### config.mk
export PLATFORM = asap7
export DESIGN_NAME = pwm_cap
export DESIGN_NICKNAME = d
export VERILOG_FILES = /design/src/rtl/pwm_cap.sv
export SDC_FILE = /design/constraint.sdc
export NUM_CORES = 1
export LEC_CHECK = 0
export BUFFER_PORTS_ARGS = -buffer_cell BUFx4_ASAP7_75t_R
export CAP_MARGIN = 20
export CORE_MARGIN = 1
export CORE_UTILIZATION = 50
export CORNER = BC
export CTS_CLUSTER_DIAMETER = 5
export DETAILED_ROUTE_END_ITERATION = 10
export PLACE_DENSITY = 0.77
export SETUP_SLACK_MARGIN = 30.0
export SYNTH_ARGS = -nofsm -noshare
export SYNTH_HDL_FRONTEND = slang
export SYNTH_SLANG_ARGS = --single-unit
### constraint.sdc
# times in ps, capacitances in fF
create_clock -name clk_i -period 470 [get_ports clk_i]
set_input_delay 94 -clock clk_i [delete_from_list [all_inputs] [get_ports clk_i]]
set_output_delay 94 -clock clk_i [all_outputs]
set_load 2 [all_outputs]
### src/rtl/pwm_cap.sv
// PWM period / high-time capture: synchronised input, prescaled tick counter, four-state measurement FSM.
// Optional build macro PWM_CAP_GLITCH_FILTER_EN adds a 3-sample stability filter ahead of edge detection.
module pwm_cap #(
    parameter int CNT_WIDTH = 16
) (
    input  logic                 clk_i,
    input  logic                 rst_n_i,
    input  logic                 en_i,
    input  logic                 clr_i,
    input  logic                 capie_i,
    input  logic                 ovie_i,
    input  logic [CNT_WIDTH-1:0] pscr_i,
    input  logic                 stat_clr_i,
    input  logic                 pwm_i,
    output logic [CNT_WIDTH-1:0] per_o,
    output logic [CNT_WIDTH-1:0] high_o,
    output logic                 vld_o,
    output logic                 ovif_o,
    output logic                 irq_o
);

    // state | meaning
    // IDLE  | capture disabled, results held
    // ARM   | waiting for the first rise of a measurement
    // HIGH  | counting the high phase
    // LOW   | counting the low phase; next rise completes a period
    typedef enum logic [1:0] {IDLE, ARM, HIGH, LOW} state_t;

    localparam logic [CNT_WIDTH-1:0] ONE = CNT_WIDTH'(1);
    localparam logic [CNT_WIDTH-1:0] TWO = CNT_WIDTH'(2);

    state_t state, state_nxt;

    logic sync1, sync2, lvl, lvl_q;
    logic rise, fall;

    always_ff @(posedge clk_i or negedge rst_n_i) begin
        if (!rst_n_i) begin
            sync1 <= 1'b0;
            sync2 <= 1'b0;
            lvl_q <= 1'b0;
        end else begin
            sync1 <= pwm_i;
            sync2 <= sync1;
            lvl_q <= lvl;
        end
    end

`ifdef PWM_CAP_GLITCH_FILTER_EN
    logic [1:0] hist;

    always_ff @(posedge clk_i or negedge rst_n_i) begin
        if (!rst_n_i) hist <= 2'b00;
        else          hist <= {hist[0], sync2};
    end

    // A new level is only accepted once three consecutive samples agree.
    assign lvl = ((sync2 == hist[0]) && (sync2 == hist[1])) ? sync2 : lvl_q;
`else
    assign lvl = sync2;
`endif

    assign rise = lvl & ~lvl_q;
    assign fall = ~lvl & lvl_q;

    logic [CNT_WIDTH-1:0] psc, cnt, high_hold;
    logic [CNT_WIDTH-1:0] eff_m1, cnt_tick;
    logic                 counting, tick, cnt_ovf;

    // Compared with >= so a lowered pscr_i takes effect at the next wrap.
    assign eff_m1   = (pscr_i < TWO) ? ONE : (pscr_i - ONE);
    assign counting = (state == HIGH) || (state == LOW);
    assign tick     = counting && (psc >= eff_m1);
    assign cnt_ovf  = tick && (cnt == '1);
    assign cnt_tick = tick ? (cnt + ONE) : cnt;

    always_ff @(posedge clk_i or negedge rst_n_i) begin
        if (!rst_n_i) state <= IDLE;
        else          state <= state_nxt;
    end

    always_comb begin
        state_nxt = state;
        if (!en_i) begin
            state_nxt = IDLE;
        end else if (clr_i) begin
            state_nxt = ARM;
        end else begin
            case (state)
                IDLE: state_nxt = ARM;
                ARM:  if (rise) state_nxt = HIGH;
                HIGH: if (cnt_ovf) state_nxt = ARM;
                      else if (fall) state_nxt = LOW;
                LOW:  if (cnt_ovf) state_nxt = ARM;
                      else if (rise) state_nxt = HIGH;
                default: state_nxt = IDLE;
            endcase
        end
    end

    logic active, do_capture, do_latch_high, do_ovf;

    always_comb begin
        active        = en_i && !clr_i;
        do_ovf        = active && cnt_ovf;
        do_latch_high = active && !cnt_ovf && (state == HIGH) && fall;
        do_capture    = active && !cnt_ovf && (state == LOW) && rise;
    end

    always_ff @(posedge clk_i or negedge rst_n_i) begin
        if (!rst_n_i) begin
            psc <= '0;
            cnt <= '0;
        end else if (!en_i || clr_i || rise) begin
            psc <= '0;
            cnt <= '0;
        end else if (counting) begin
            if (cnt_ovf) begin
                psc <= '0;
            end else if (tick) begin
                psc <= '0;
                cnt <= cnt_tick;
            end else begin
                psc <= psc + ONE;
            end
        end
    end

    always_ff @(posedge clk_i or negedge rst_n_i) begin
        if (!rst_n_i) begin
            high_hold <= '0;
            per_o     <= '0;
            high_o    <= '0;
        end else begin
            if (do_latch_high) high_hold <= cnt_tick;
            if (do_capture) begin
                per_o  <= cnt_tick;
                high_o <= high_hold;
            end
        end
    end

    // Setting a flag wins over a simultaneous stat_clr_i.
    always_ff @(posedge clk_i or negedge rst_n_i) begin
        if (!rst_n_i) begin
            vld_o  <= 1'b0;
            ovif_o <= 1'b0;
        end else begin
            if (do_capture)      vld_o <= 1'b1;
            else if (stat_clr_i) vld_o <= 1'b0;
            if (do_ovf)          ovif_o <= 1'b1;
            else if (stat_clr_i) ovif_o <= 1'b0;
        end
    end

    assign irq_o = (vld_o & capie_i) | (ovif_o & ovie_i);

endmodule
==> summary by stage, run 1 <==
Synth
The commonest cells after synthesis are 87 x DFFASRHQNx1_ASAP7_75t_R, 57 x INVx1_ASAP7_75t_R, 56 x OA21x2_ASAP7_75t_R, 55 x NAND2x1_ASAP7_75t_R, 25 x OR3x1_ASAP7_75t_R. The part of the Yosys area used for sequential elements is 0.446. The number of warnings issued by yosys is 1. After synthesis, the share of flip-flops with an asynchronous set or reset is 1.00.

The number of synthesized register bits is 87. The top cell type by total area after synthesis is DFFASRHQNx1_ASAP7_75t_R. After synthesis, the cell types taking the most area are DFFASRHQNx1_ASAP7_75t_R 45%, OA21x2_ASAP7_75t_R 7.7%, NAND2x1_ASAP7_75t_R 6.5%, INVx1_ASAP7_75t_R 3.4%, OR3x1_ASAP7_75t_R 3.0%. The count of cell types in the netlist is 36. The dominant register cell in the synthesized netlist is DFFASRHQNx1_ASAP7_75t_R.

In the synthesized netlist, the number of instances is 519. DFFASRHQNx1_ASAP7_75t_R is the most common cell in the netlist. The share of synthesized area in the top cell type comes to 0.446.

After synthesis the cells add up to 73.9 µm². After synthesis, the mean cell area works out to 0.142 µm².

Cells and area
The layout overhead on the synthesized area is 17.1%. In the final layout, flip-flops and latches occupy 33.0 µm². Of the cells placed in the final design, the portion with a size suffix greater than 1 is 0.356.

At the end of the flow, the number of nets in the layout was 682. In the final layout, the multi-input gates occupy 35.7 µm². Fill cells in the final layout number 746. The number of diodes is 0.

Clock network
In this run, post-CTS repair resized a total of 0 instances. CTS built an H-tree with a depth of 3. The master cell of the clock root buffer is BUFx4_ASAP7_75t_R. The total CTS buffers is 9. Counting along the longest clock path gives a buffer depth of 2. The sink count of the clock tree is 87. For this design, the CTS-stage hold fixing added 0 buffers. The post-CTS clock slew at the launch and capture registers of the worst setup and hold paths is 19 ps. The post-CTS setup buffer count is 0.

The clock latency on the worst-skew pair is 48 ps. The clock tree from TritonCTS is built.

Power and ir drop
The clock network power share is 0.428. IR analysis of the VDD net gives a maximum drop of 2.06 mV. The register share of total power is 0.428. The power density normalized to cell area is 5190 nW/µm². The analysis attributes to cell leakage a power of 47.1 nW. The share of power burned in combinational logic is 0.144.

The net load switching power is 0.000131 W. The internal cell power is 0.000318 W. Of the total power, the share spent switching nets is 0.292.

Drt
In the routed layout, each cell is associated on average with a via count of 6.65. For this run, design rule violations remaining after detail routing come to 0. The length of routed M4 wiring is 120 µm.

The number of optimization iterations in the first detailed-route pass is 3. In the detailed route, the total length drawn on M3 is 624 µm. The M2 routed wirelength after detailed routing is 483 µm. The via count is 4993. The initial DRC count is 190. The detail-routed net length per standard cell is 1.68 µm. The remaining number of nets flagged by the antenna check after routing is 0.

The aggregate routed wire length is 1260 µm.

Status
The run finished with clean final reports.

Timing
The time the final worst path needs with I/O delays and setup is 408 ps. The final number of max-transition violations is 0. The clock skew is 3.59 ps. The total count of hold-check failures in the final report was 0. The top achievable clock speed is 2.45 GHz. The worst-case hold slack is 32.0 ps. Setup repair after global routing left no endpoint under its margin. Setup violations remaining at the end of the flow were counted as 0. Setup total negative slack on the finished layout was measured at 0 ps.

Once routing completed, OpenROAD measured the worst setup slack at 62.2 ps. The relative max-transition margin is 0.140. The slew at the pin closest to its max-slew limit is 275 ps. The ratio of final minimum period to clock period is 0.868.

Global routing
Summed over all layers, the global routing overflow is 0. The number of global-route vias before repair was 4718. The wire length of the first global-routing pass is 2150 µm. Entering global routing, the biggest net connects 88 pins. In the global route stage, overall resource usage came out at 0.0822.

Critical path
The worst setup path is launched from a primary input. The highest fanout seen on the critical path is 15. Counting cells, the worst reg-to-reg path comes to 12. The type of the setup path with the least slack is in2reg. The worst setup path is captured at a flip-flop. The endpoint required time on the critical path is 504 ps. Data on the critical path arrives at its endpoint at 441 ps. Across all register-to-register paths, the minimum setup slack is 69 ps.

Worst hold path
The worst hold-check path type is reg2reg. Along the worst hold path, the cell count comes to 1.

Die
The area of the die is 200 µm². The starting density of the core is 0.514. Pin placement for this block handled 59 I/O pins. In this run the vertical extent of the chip is 14.2 µm. The row count is 44. After floorplanning, the core was sized to cover 144 µm². In this run the horizontal extent of the chip is 14.2 µm.

Placed design
The routability-driven placement congestion ratio is 0.528. After legalization and detailed placement, the total HPWL measured 940 µm. The number of buffers added on ports is 58. Timing analysis after detailed placement gives a worst setup slack of 18.0 ps.

Job
The tool flagged a number of max-cap violations equal to 0.
==> cell usage in the layout, fill, tap and decap left out, drive strengths merged, types with 18 or more instances in the layout <==
master and instances:
DFFASRHQN 87, AND3 21, TIEHI 87, OAI21 18
AO21 32, INV 58, NAND2 55, OR3 27
OA21 56, AND2 21, BUF 84, OR2 20
==> worst paths after layout <==
kind,from,endpoint
worst max-delay path,pscr_i[11],high_hold[1]
worst min-delay path,sync1,lvl
worst max register to register,cnt[0],high_o[4]
worst min register to register,sync1,lvl
max in group asynchronous,rst_n_i,per_o[1]
min in group asynchronous,rst_n_i,high_o[4]
==> routing by layer <==
| metal | global-route usage | share of wire |
|---|---|---|
| M2 | 0.189 | 0.38 |
| M3 | 0.165 | 0.49 |
| M4 | 0.0250 | 0.095 |
| M5 | 0.0233 | 0.025 |
| M6 | 0 | 0 |
| M7 | 0 | 0 |
==> power groups by stage <==
stage / Clock, W / Sequential (W) / Combinational [W]
2_1_floorplan: 0 / 0.000197 / 0.0000417
3_3_place_gp: 0 / 0.000197 / 0.0000641
3_5_place_dp: 0 / 0.000198 / 0.0000648
4_1_cts: 0.000194 / 0.000192 / 0.0000649
5_1_grt: 0.000202 / 0.000192 / 0.0000684
6_report: 0.000192 / 0.000192 / 0.0000648
==> final cells by class <==
type                       instances  share of cell area
tie                               87              0.0440
clock inverter                     1             0.00101
tap                               88              0.0297
multi-input combinational        347               0.412
timing repair buffer              69              0.0816
sequential                        87               0.381
clock buffer                      15              0.0217
inverter                          57              0.0288
==> registers in the layout (all words and copies together) (netlist names) <==
name	flops
sync1	1
psc	16
high_o	16
lvl	1
lvl_q	1
high_hold	16
ovif_o	1
vld_o	1
cnt	16
state	2
per_o	16
==> cell families (layout without fill, tap and decap cells) <==
kind of cell             count (synthesis)  in the layout  share of synthesized area
AO/OA/AOI/OAI                          140            140                      0.204
XOR/XNOR                                20             20                     0.0436
adder cells (fa/ha/maj)                  2              2                    0.00355
buffers and inverters                   84            142                     0.0706
flip-flops                              87             87                      0.446
other                                    1             87                   0.000592
AND/OR/NAND/NOR                        185            185                      0.231
==> metrics by stage <==
| stage | cells | area, µm² | utilization | power (W) |
|---|---|---|---|---|
| after detailed placement | 735 | 84.6 | 0.588 | 0.000262 |
| final | 751 | 86.5 | 0.602 | 0.000449 |
| after global routing | 751 | 86.5 | 0.602 | 0.000463 |
| after floorplan | 605 | 77.7 | - | 0.000239 |
| after global placement | 735 | 84.6 | 0.588 | 0.000261 |
| after CTS | 751 | 86.5 | 0.602 | 0.000451 |
==> worst max-delay path, cell delays in order <==
cell and delay, ps:
BUFx4_ASAP7_75t_R 19, OR4x1_ASAP7_75t_R 36, OR4x1_ASAP7_75t_R 43, BUFx3_ASAP7_75t_R 27
INVx1_ASAP7_75t_R 16, OAI21x1_ASAP7_75t_R 7, AO32x1_ASAP7_75t_R 24, OA21x2_ASAP7_75t_R 17
OR3x1_ASAP7_75t_R 21, AO31x2_ASAP7_75t_R 30, BUFx3_ASAP7_75t_R 33, OR3x1_ASAP7_75t_R 31
AOI21x1_ASAP7_75t_R 13, OA21x2_ASAP7_75t_R 18
(Power assumes the default switching activity.)
==> run 2, diff against run 1 <==
ABC_AREA = 1   (was not set)
PLACE_DENSITY = 0.76   (was 0.77)
==> summary by stage, run 2 <==
Status
The flow ran to the end, and the final reports show no timing, DRC or antenna violations.

Global routing
The wire length of the first global-routing pass is 2440 µm (+13%). The maximum number of pins on one net before global-route repair is 88 (unchanged). The number of global-route vias before repair was 5289 (+12%). The aggregate global-route resource usage is 0.0753 (-0.00686). The residual overflow from global routing is 0 (unchanged).

Timing
The slew at the pin closest to its max-slew limit came to 194 ps (-81.5 ps). The top achievable clock speed is 2.54 GHz (+3.5%). The number of failing setup endpoints in the final timing report is 0 (unchanged). The post-route setup TNS is 0 ps (unchanged). The final number of max-transition violations is 0 (unchanged). Setup repair after global routing left no endpoint under its margin. The total count of hold-check failures in the final report is 0 (unchanged).

The relative max-transition margin is 0.395 (+0.255). The ratio of final minimum period to clock period is 0.838 (-0.0292). The worst-case hold slack is 31.6 ps (-0.396 ps). The time the final worst path needs with I/O delays and setup is 394 ps (-13.7 ps).

The clock skew is 3.13 ps (-0.467 ps).

Critical path
The type of the setup path with the least slack is in2reg. Among cell families on the critical path, the largest total delay comes from simple AND/OR/NAND/NOR gates. The number of buffer and inverter instances along the worst setup path came to 4 (unchanged). The maximum single-stage delay on the critical path is 32 ps (-11 ps). The highest fanout seen on the critical path is 19 (+4).

The endpoint required time on the critical path came to 503 ps (about the same). The worst setup path is launched from a primary input. The signal on the critical path passes through BUFx4 > NOR2x2 > NAND2x2 > NOR2x2 > NAND2x2 > INVx5 > AOI21x1 > XOR2x1 > OAI21x1 > INVx2 > NAND2x1 > OAI21x1 > OAI21x1 > BUFx3 > NOR2x2 > NAND2x2 > AO21x1 > NAND2x1. The worst setup path is captured at a flip-flop. The arrival time of data at the critical path endpoint came to 427 ps (-14 ps). The largest individual stage delay along the critical path comes from the cell BUFx3_ASAP7_75t_R.

Synth
The area share of the largest cell type after synthesis was 0.361 (-0.0857). After synthesis, the most frequently instantiated cells are 129 x INVx1_ASAP7_75t_R, 126 x NAND2x1_ASAP7_75t_R, 96 x OAI21x1_ASAP7_75t_R, 87 x DFFASRHQNx1_ASAP7_75t_R, 39 x NOR2x1_ASAP7_75t_R. The count of mapped cells out of synthesis is 693 (+34%). The number of synthesized register bits came to 87 (unchanged). The top cell type by total area after synthesis is DFFASRHQNx1_ASAP7_75t_R. The part of the Yosys area used for sequential elements is 0.361 (-0.0857). The mean instance size in the synthesized netlist is 0.132 µm² (-7.3%). The number of warnings issued by yosys is 1 (unchanged). The post-synth design cell area came to 91.5 µm² (+24%). In the post-synthesis netlist, the cell with the most instances is INVx1_ASAP7_75t_R. The async set-reset flop share out of synthesis was 1.00 (unchanged).

The count of cell types in the netlist came to 37 (+2.8%). For this run, the leading register cell type out of synthesis is DFFASRHQNx1_ASAP7_75t_R. Yosys attributes the largest share of cell area to DFFASRHQNx1_ASAP7_75t_R 36%, OAI21x1_ASAP7_75t_R 12%, NAND2x1_ASAP7_75t_R 12%, INVx1_ASAP7_75t_R 6.2%, NAND2x2_ASAP7_75t_R 5.9%.

Power and ir drop
The worst-case vdd ir drop came to 1.87 mV (-9.0%). The power density normalized to cell area is 4480 nW/µm² (-14%). The leakage dissipation came to 55.5 nW (+18%).

Clock network
The clock latency on the worst-skew pair is 48 ps (about the same). The quantity of hold-fixing buffers added after cts is 0 (unchanged). The total CTS buffers is 9 (unchanged). The worst-case clock buffer depth is 2 (unchanged). The post-CTS setup buffer count was 0 (unchanged). The root buffer cell chosen for the clock tree is BUFx4_ASAP7_75t_R. The sink count of the clock tree is 87 (unchanged). The post-CTS resize count came to 0 (unchanged). The H-tree level count is 3 (unchanged). The post-CTS clock slew at the launch and capture registers of the worst setup and hold paths is 18 ps (about the same).

TritonCTS built the clock tree.

Die
The area inside the core boundary is 178 µm² (+24%). The die span in x is 15.5 µm (+9.7%). The area of the die is 241 µm² (+20%).

The starting density of the core is 0.514 (about the same). The height of the chip is 15.5 µm (+9.7%). The number of I/O pins is 59 (unchanged). The row count is 49 (+11%).

Cells and area
The share of cells above drive strength 1 is 0.223 (-0.133). The area growth from synthesis to layout is 13.5%. The library cell used most frequently in the layout, excluding fill and tap cells, is INVx1_ASAP7_75t_R. The number of diodes was 0 (unchanged). The final instance count without filler cells was 936 (+25%). The library cells used most frequently in the layout, excluding fill and tap cells, are 129 x INVx1_ASAP7_75t_R, 126 x NAND2x1_ASAP7_75t_R, 96 x OAI21x1_ASAP7_75t_R. The summed area of non-filler cells in the final layout is 104 µm² (+20%). The number of nets at the end of the flow came to 859 (+26%).

Drt
The aggregate routed wire length is 1420 µm (+13%). The initial DRC count is 164 (-14%). The length of routed M4 wiring is 98 µm (-18%). The uppermost metal layer occupied by signal nets is M5. The via count was 5621 (+13%). The M2 routed wirelength after detailed routing is 629 µm (+30%). The count of unresolved DRC violations after routing is 0 (unchanged).

The number of optimization iterations in the first detailed-route pass came to 4 (+1). The M3 wire length is 650 µm (+4.2%). The remaining number of nets flagged by the antenna check after routing came to 0 (unchanged). The vias per cell is 6.01 (-9.7%). The detail-routed net length per standard cell is 1.52 µm (-9.5%).

Placed design
The estimated wirelength of the detail-placed design is 1160 µm (+23%). The routability-driven placement congestion ratio was 0.555 (+5.1%). The instance count after placement with tap cells included is 922 (+25%). The number of buffers added on ports is 58 (unchanged). The area of placed instances was 102 µm² (+21%).

Job
The reported max-cap violation count was 0 (unchanged).

Worst hold path
The worst hold-check path type is reg2reg.
## run 2: cell count changes after synthesis, sizes merged, moves of 9 or more
cell   delta
OAI21    +78
OA21     -52
NOR2     +39
XNOR2     -9
OR3      -27
AOI21    +25
OR2      -17
OA211    -17
INV      +75
NAND2   +108
AO21     -19
XOR2     +20
## run 2: area by class of cell
cell class | count | area (µm²)
Timing Repair Buffer | 64 | 6.56
Clock inverter | 2 | 0.175
Inverter | 132 | 5.86
Tie cell | 87 | 3.81
Sequential cell | 87 | 33.0
Tap cell | 98 | 2.86
Clock buffer | 12 | 1.46
Multi-Input combinational cell | 454 | 50.1
Fill cell | 980 | 74.1
## run 2: routing by layer
| metal | track usage | up-vias |
|---|---|---|
| M7 | 0 | - |
| M6 | 0 | 0 |
| M5 | 0.0204 | 0 |
| M4 | 0.0211 | 41 |
| M3 | 0.138 | 207 |
| M2 | 0.192 | 3050 |
| M1 | - | 2323 |
## run 2: power by group
group | switching, W | internal (W)
registers | 0.00000730 | 0.000195
clock network | 0.0000913 | 0.0000797
logic | 0.0000548 | 0.0000370
total | 0.000153 | 0.000311
## run 2: kinds of logic (layout without fill, tap and decap cells)
logic type / Yosys count / count (layout) / synth area share
AND/OR/NAND/NOR: 275 / 275 / 0.309
buffers and inverters: 151 / 210 / 0.0913
AO/OA/AOI/OAI: 148 / 148 / 0.184
flip-flops: 87 / 87 / 0.361
XOR/XNOR: 31 / 31 / 0.0545
other: 1 / 87 / 0.000478
## run 2: final timing paths
kind,startpoint,to,slack (ps),depth (start not counted)
worst min register to register,sync1,lvl,32,1
max in group asynchronous,rst_n_i,per_o[3],350,1
min in group asynchronous,rst_n_i,psc[3],66,1
worst max register to register,cnt[0],high_o[1],93,15
worst min-delay path,sync1,lvl,32,1
worst max-delay path,pscr_i[8],cnt[8],76,18
## run 2: through the flow
step,util,total power (W),worst slack (ps)
floorplan,-,0.000268,82.4
global placement,0.574,0.000299,30.5
detailed placement,0.574,0.000300,29.5
CTS,0.583,0.000468,78.8
global route,0.583,0.000480,64.9
finish,0.583,0.000465,75.9
==> run 3, diff against run 2 <==
clock period = 370 ps   (was 470 ps; I/O delays follow)
==> summary by stage, run 3 (synthesized netlist as in run 2, its figures left out) <==
Global routing
The residual overflow from global routing is 0 (unchanged). The M3 global-route usage is 0.146 (+0.00759). The global-route track usage on M4 is 0.0244 (+0.00325). The maximum number of pins on one net before global-route repair is 88 (unchanged). The busiest metal layer after global routing is M2. The global routing usage on M2 is 0.206 (+0.0147). The aggregate global-route resource usage is 0.0804 (+0.00503).

The wire length of the first global-routing pass is 2590 µm (+6.3%). The number of global-route vias before repair came to 5653 (+6.9%).

Drt
The count of unresolved DRC violations after routing is 0 (unchanged). The initial DRC count is 109 (-34%). The vias per cell came to 5.96 (-0.74%).

The detail-routed net length per standard cell is 1.50 µm (-1.2%). The remaining number of nets flagged by the antenna check after routing is 0 (unchanged). The number of optimization iterations in the first detailed-route pass was 3 (-1). The aggregate routed wire length is 1530 µm (+7.5%). The via count is 6074 (+8.1%).

Cells and area
The utilization after layout is 0.638 (+0.0547). The layout overhead on the synthesized area is 24.1%. The number of diodes is 0 (unchanged). The share of cells above drive strength 1 was 0.312 (+0.0885). The number of nets at the end of the flow is 940 (+9.4%). The final instance count without filler cells came to 1019 (+8.9%). Leaving out fill and tap cells, the most frequent cells in the layout are 128 x INVx1_ASAP7_75t_R, 111 x NAND2x1_ASAP7_75t_R, 96 x OAI21x1_ASAP7_75t_R. The leading cell type in the layout, fill and taps excluded is INVx1_ASAP7_75t_R.

Critical path
The endpoint required time on the critical path is 404 ps (-99 ps). The type of element capturing the critical path is a flip-flop. The highest fanout seen on the critical path is 16 (-3). The arrival time of data at the critical path endpoint is 368 ps (-60 ps).

The critical path is of the in2reg type. The type of element launching the critical path is a primary input.

Timing
The number of failing setup endpoints in the final timing report is 0 (unchanged). The slew at the pin closest to its max-slew limit is 203 ps (+9.35 ps). The post-route setup TNS is 0 ps (unchanged). Of the available clock period, the critical path in the final layout requires 0.901. The final number of max-transition violations is 0 (unchanged). The top achievable clock speed is 3.00 GHz. The relative max-transition margin is 0.365 (-0.0292). The total count of hold-check failures in the final report is 0 (unchanged).

The worst-case hold slack came to 28.2 ps (-3.40 ps). Setup repair after global routing left no endpoint under its margin. The time the final worst path needs with I/O delays and setup is 333 ps. The clock skew is 3.55 ps (+0.427 ps).

Die
The height of the chip came to 15.5 µm (unchanged). The starting density of the core is 0.514 (unchanged). The area inside the core boundary was 178 µm² (unchanged). The die span in x came to 15.5 µm (unchanged).

The row count is 49 (unchanged). The area of the die came to 241 µm² (unchanged). The number of I/O pins is 59 (unchanged).

Power and ir drop
The register share of total power is 0.429 (-0.005). The net load switching power was 0.000206 W (+34%). The share of power burned in combinational logic is 0.223 (+0.025). The worst-case vdd ir drop came to 2.23 mV (+19%). The switching fraction of total power is 0.345 (+0.0152). The leakage dissipation was 67.6 nW (+22%). The power density normalized to cell area was 5260 nW/µm² (+17%). The internal cell power is 0.000391 W (+26%).

The clock network power share is 0.348 (-0.020).

Clock network
The quantity of hold-fixing buffers added after cts is 0 (unchanged). The clock tree from TritonCTS is built. The total CTS buffers is 9 (unchanged). The worst-case clock buffer depth came to 2 (unchanged). The tree is rooted in a BUFx4_ASAP7_75t_R. The H-tree level count came to 3 (unchanged).

The post-CTS clock slew at the launch and capture registers of the worst setup and hold paths is 18 ps (about the same). The sink count of the clock tree is 87 (unchanged). The clock latency on the worst-skew pair came to 49 ps (about the same).

Placed design
The number of buffers added on ports came to 58 (unchanged). The routability-driven placement congestion ratio is 0.537 (-3.3%). The instance count after placement with tap cells included was 992 (+7.6%).

The estimated wirelength of the detail-placed design is 1240 µm (+6.8%).

Status
The run finished with clean final reports.

Worst hold path
In this run the worst hold path is classified as in2reg.

Job
The reported max-cap violation count is 0 (unchanged).
-- run 3: path summary, 6_finish.rpt --
kind,from,endpoint,slack (ps),depth (start not counted)
max,pscr_i[3],high_o[14],37,18
min,pwm_i,sync1,28,1
max reg2reg,cnt[0],high_o[14],39,15
min reg2reg,sync1,lvl,31,1
max in group asynchronous,rst_n_i,high_hold[8],268,1
min in group asynchronous,rst_n_i,per_o[3],43,1
-- run 3: metal layers --
metal,up-vias,wire length [µm],share of wire
M6,0,0,0
M3,237,726,0.47
M2,3305,634,0.41
M7,-,0,0
M4,44,126,0.082
M1,2488,-,-
M5,0,42,0.027
-- run 3: area by class of cell --
class | instances | area (µm²)
clock buffers | 12 | 1.24
clock inverters | 4 | 0.350
fillers | 964 | 64.4
inverters | 132 | 5.88
multi-input cells | 454 | 51.2
flip-flops and latches | 87 | 33.0
well taps | 98 | 2.86
tie cells | 87 | 3.81
repair buffers | 145 | 15.2
-- run 3: through the flow --
stage	power (W)	area (µm²)	worst slack (ps)
after floorplan	0.000341	96.2	3.51
after global placement	0.000396	110	-6.52
after detailed placement	0.000397	110	-9.70
after CTS	0.000602	112	31.0
after global routing	0.000619	114	28.6
final	0.000597	114	36.7
-- run 3: power groups by stage --
stage               clock network, W  registers [W]   logic, W
floorplan                          0       0.000262  0.0000789
global placement                   0       0.000263   0.000133
detailed placement                 0       0.000263   0.000133
CTS                         0.000212       0.000256   0.000134
global route                0.000222       0.000257   0.000140
finish                      0.000208       0.000256   0.000133
-- run 3: worst max-delay path, stage by stage --
cell and delay, ps:
BUFx4_ASAP7_75t_R 16, NOR2x2_ASAP7_75t_R 13, NAND2x2_ASAP7_75t_R 14, BUFx3_ASAP7_75t_R 17
BUFx3_ASAP7_75t_R 15, XNOR2x2_ASAP7_75t_R 28, NAND2x1_ASAP7_75t_R 12, AND2x2_ASAP7_75t_R 16
OAI21x1_ASAP7_75t_R 10, OAI21x1_ASAP7_75t_R 14, AOI21x1_ASAP7_75t_R 10, NOR2x1_ASAP7_75t_R 12
OAI21x1_ASAP7_75t_R 15, OAI21x1_ASAP7_75t_R 25, NOR2x2_ASAP7_75t_R 21, BUFx3_ASAP7_75t_R 20
BUFx16f_ASAP7_75t_R 19, OAI21x1_ASAP7_75t_R 10
-- run 3: timing repair --
item / CTS / global route
pin swaps: 0 / 10
resized for setup: 1 / 7
cloned: 0 / 2
setup endpoints to repair: 27 / 28
setup buffers: 2 / 7
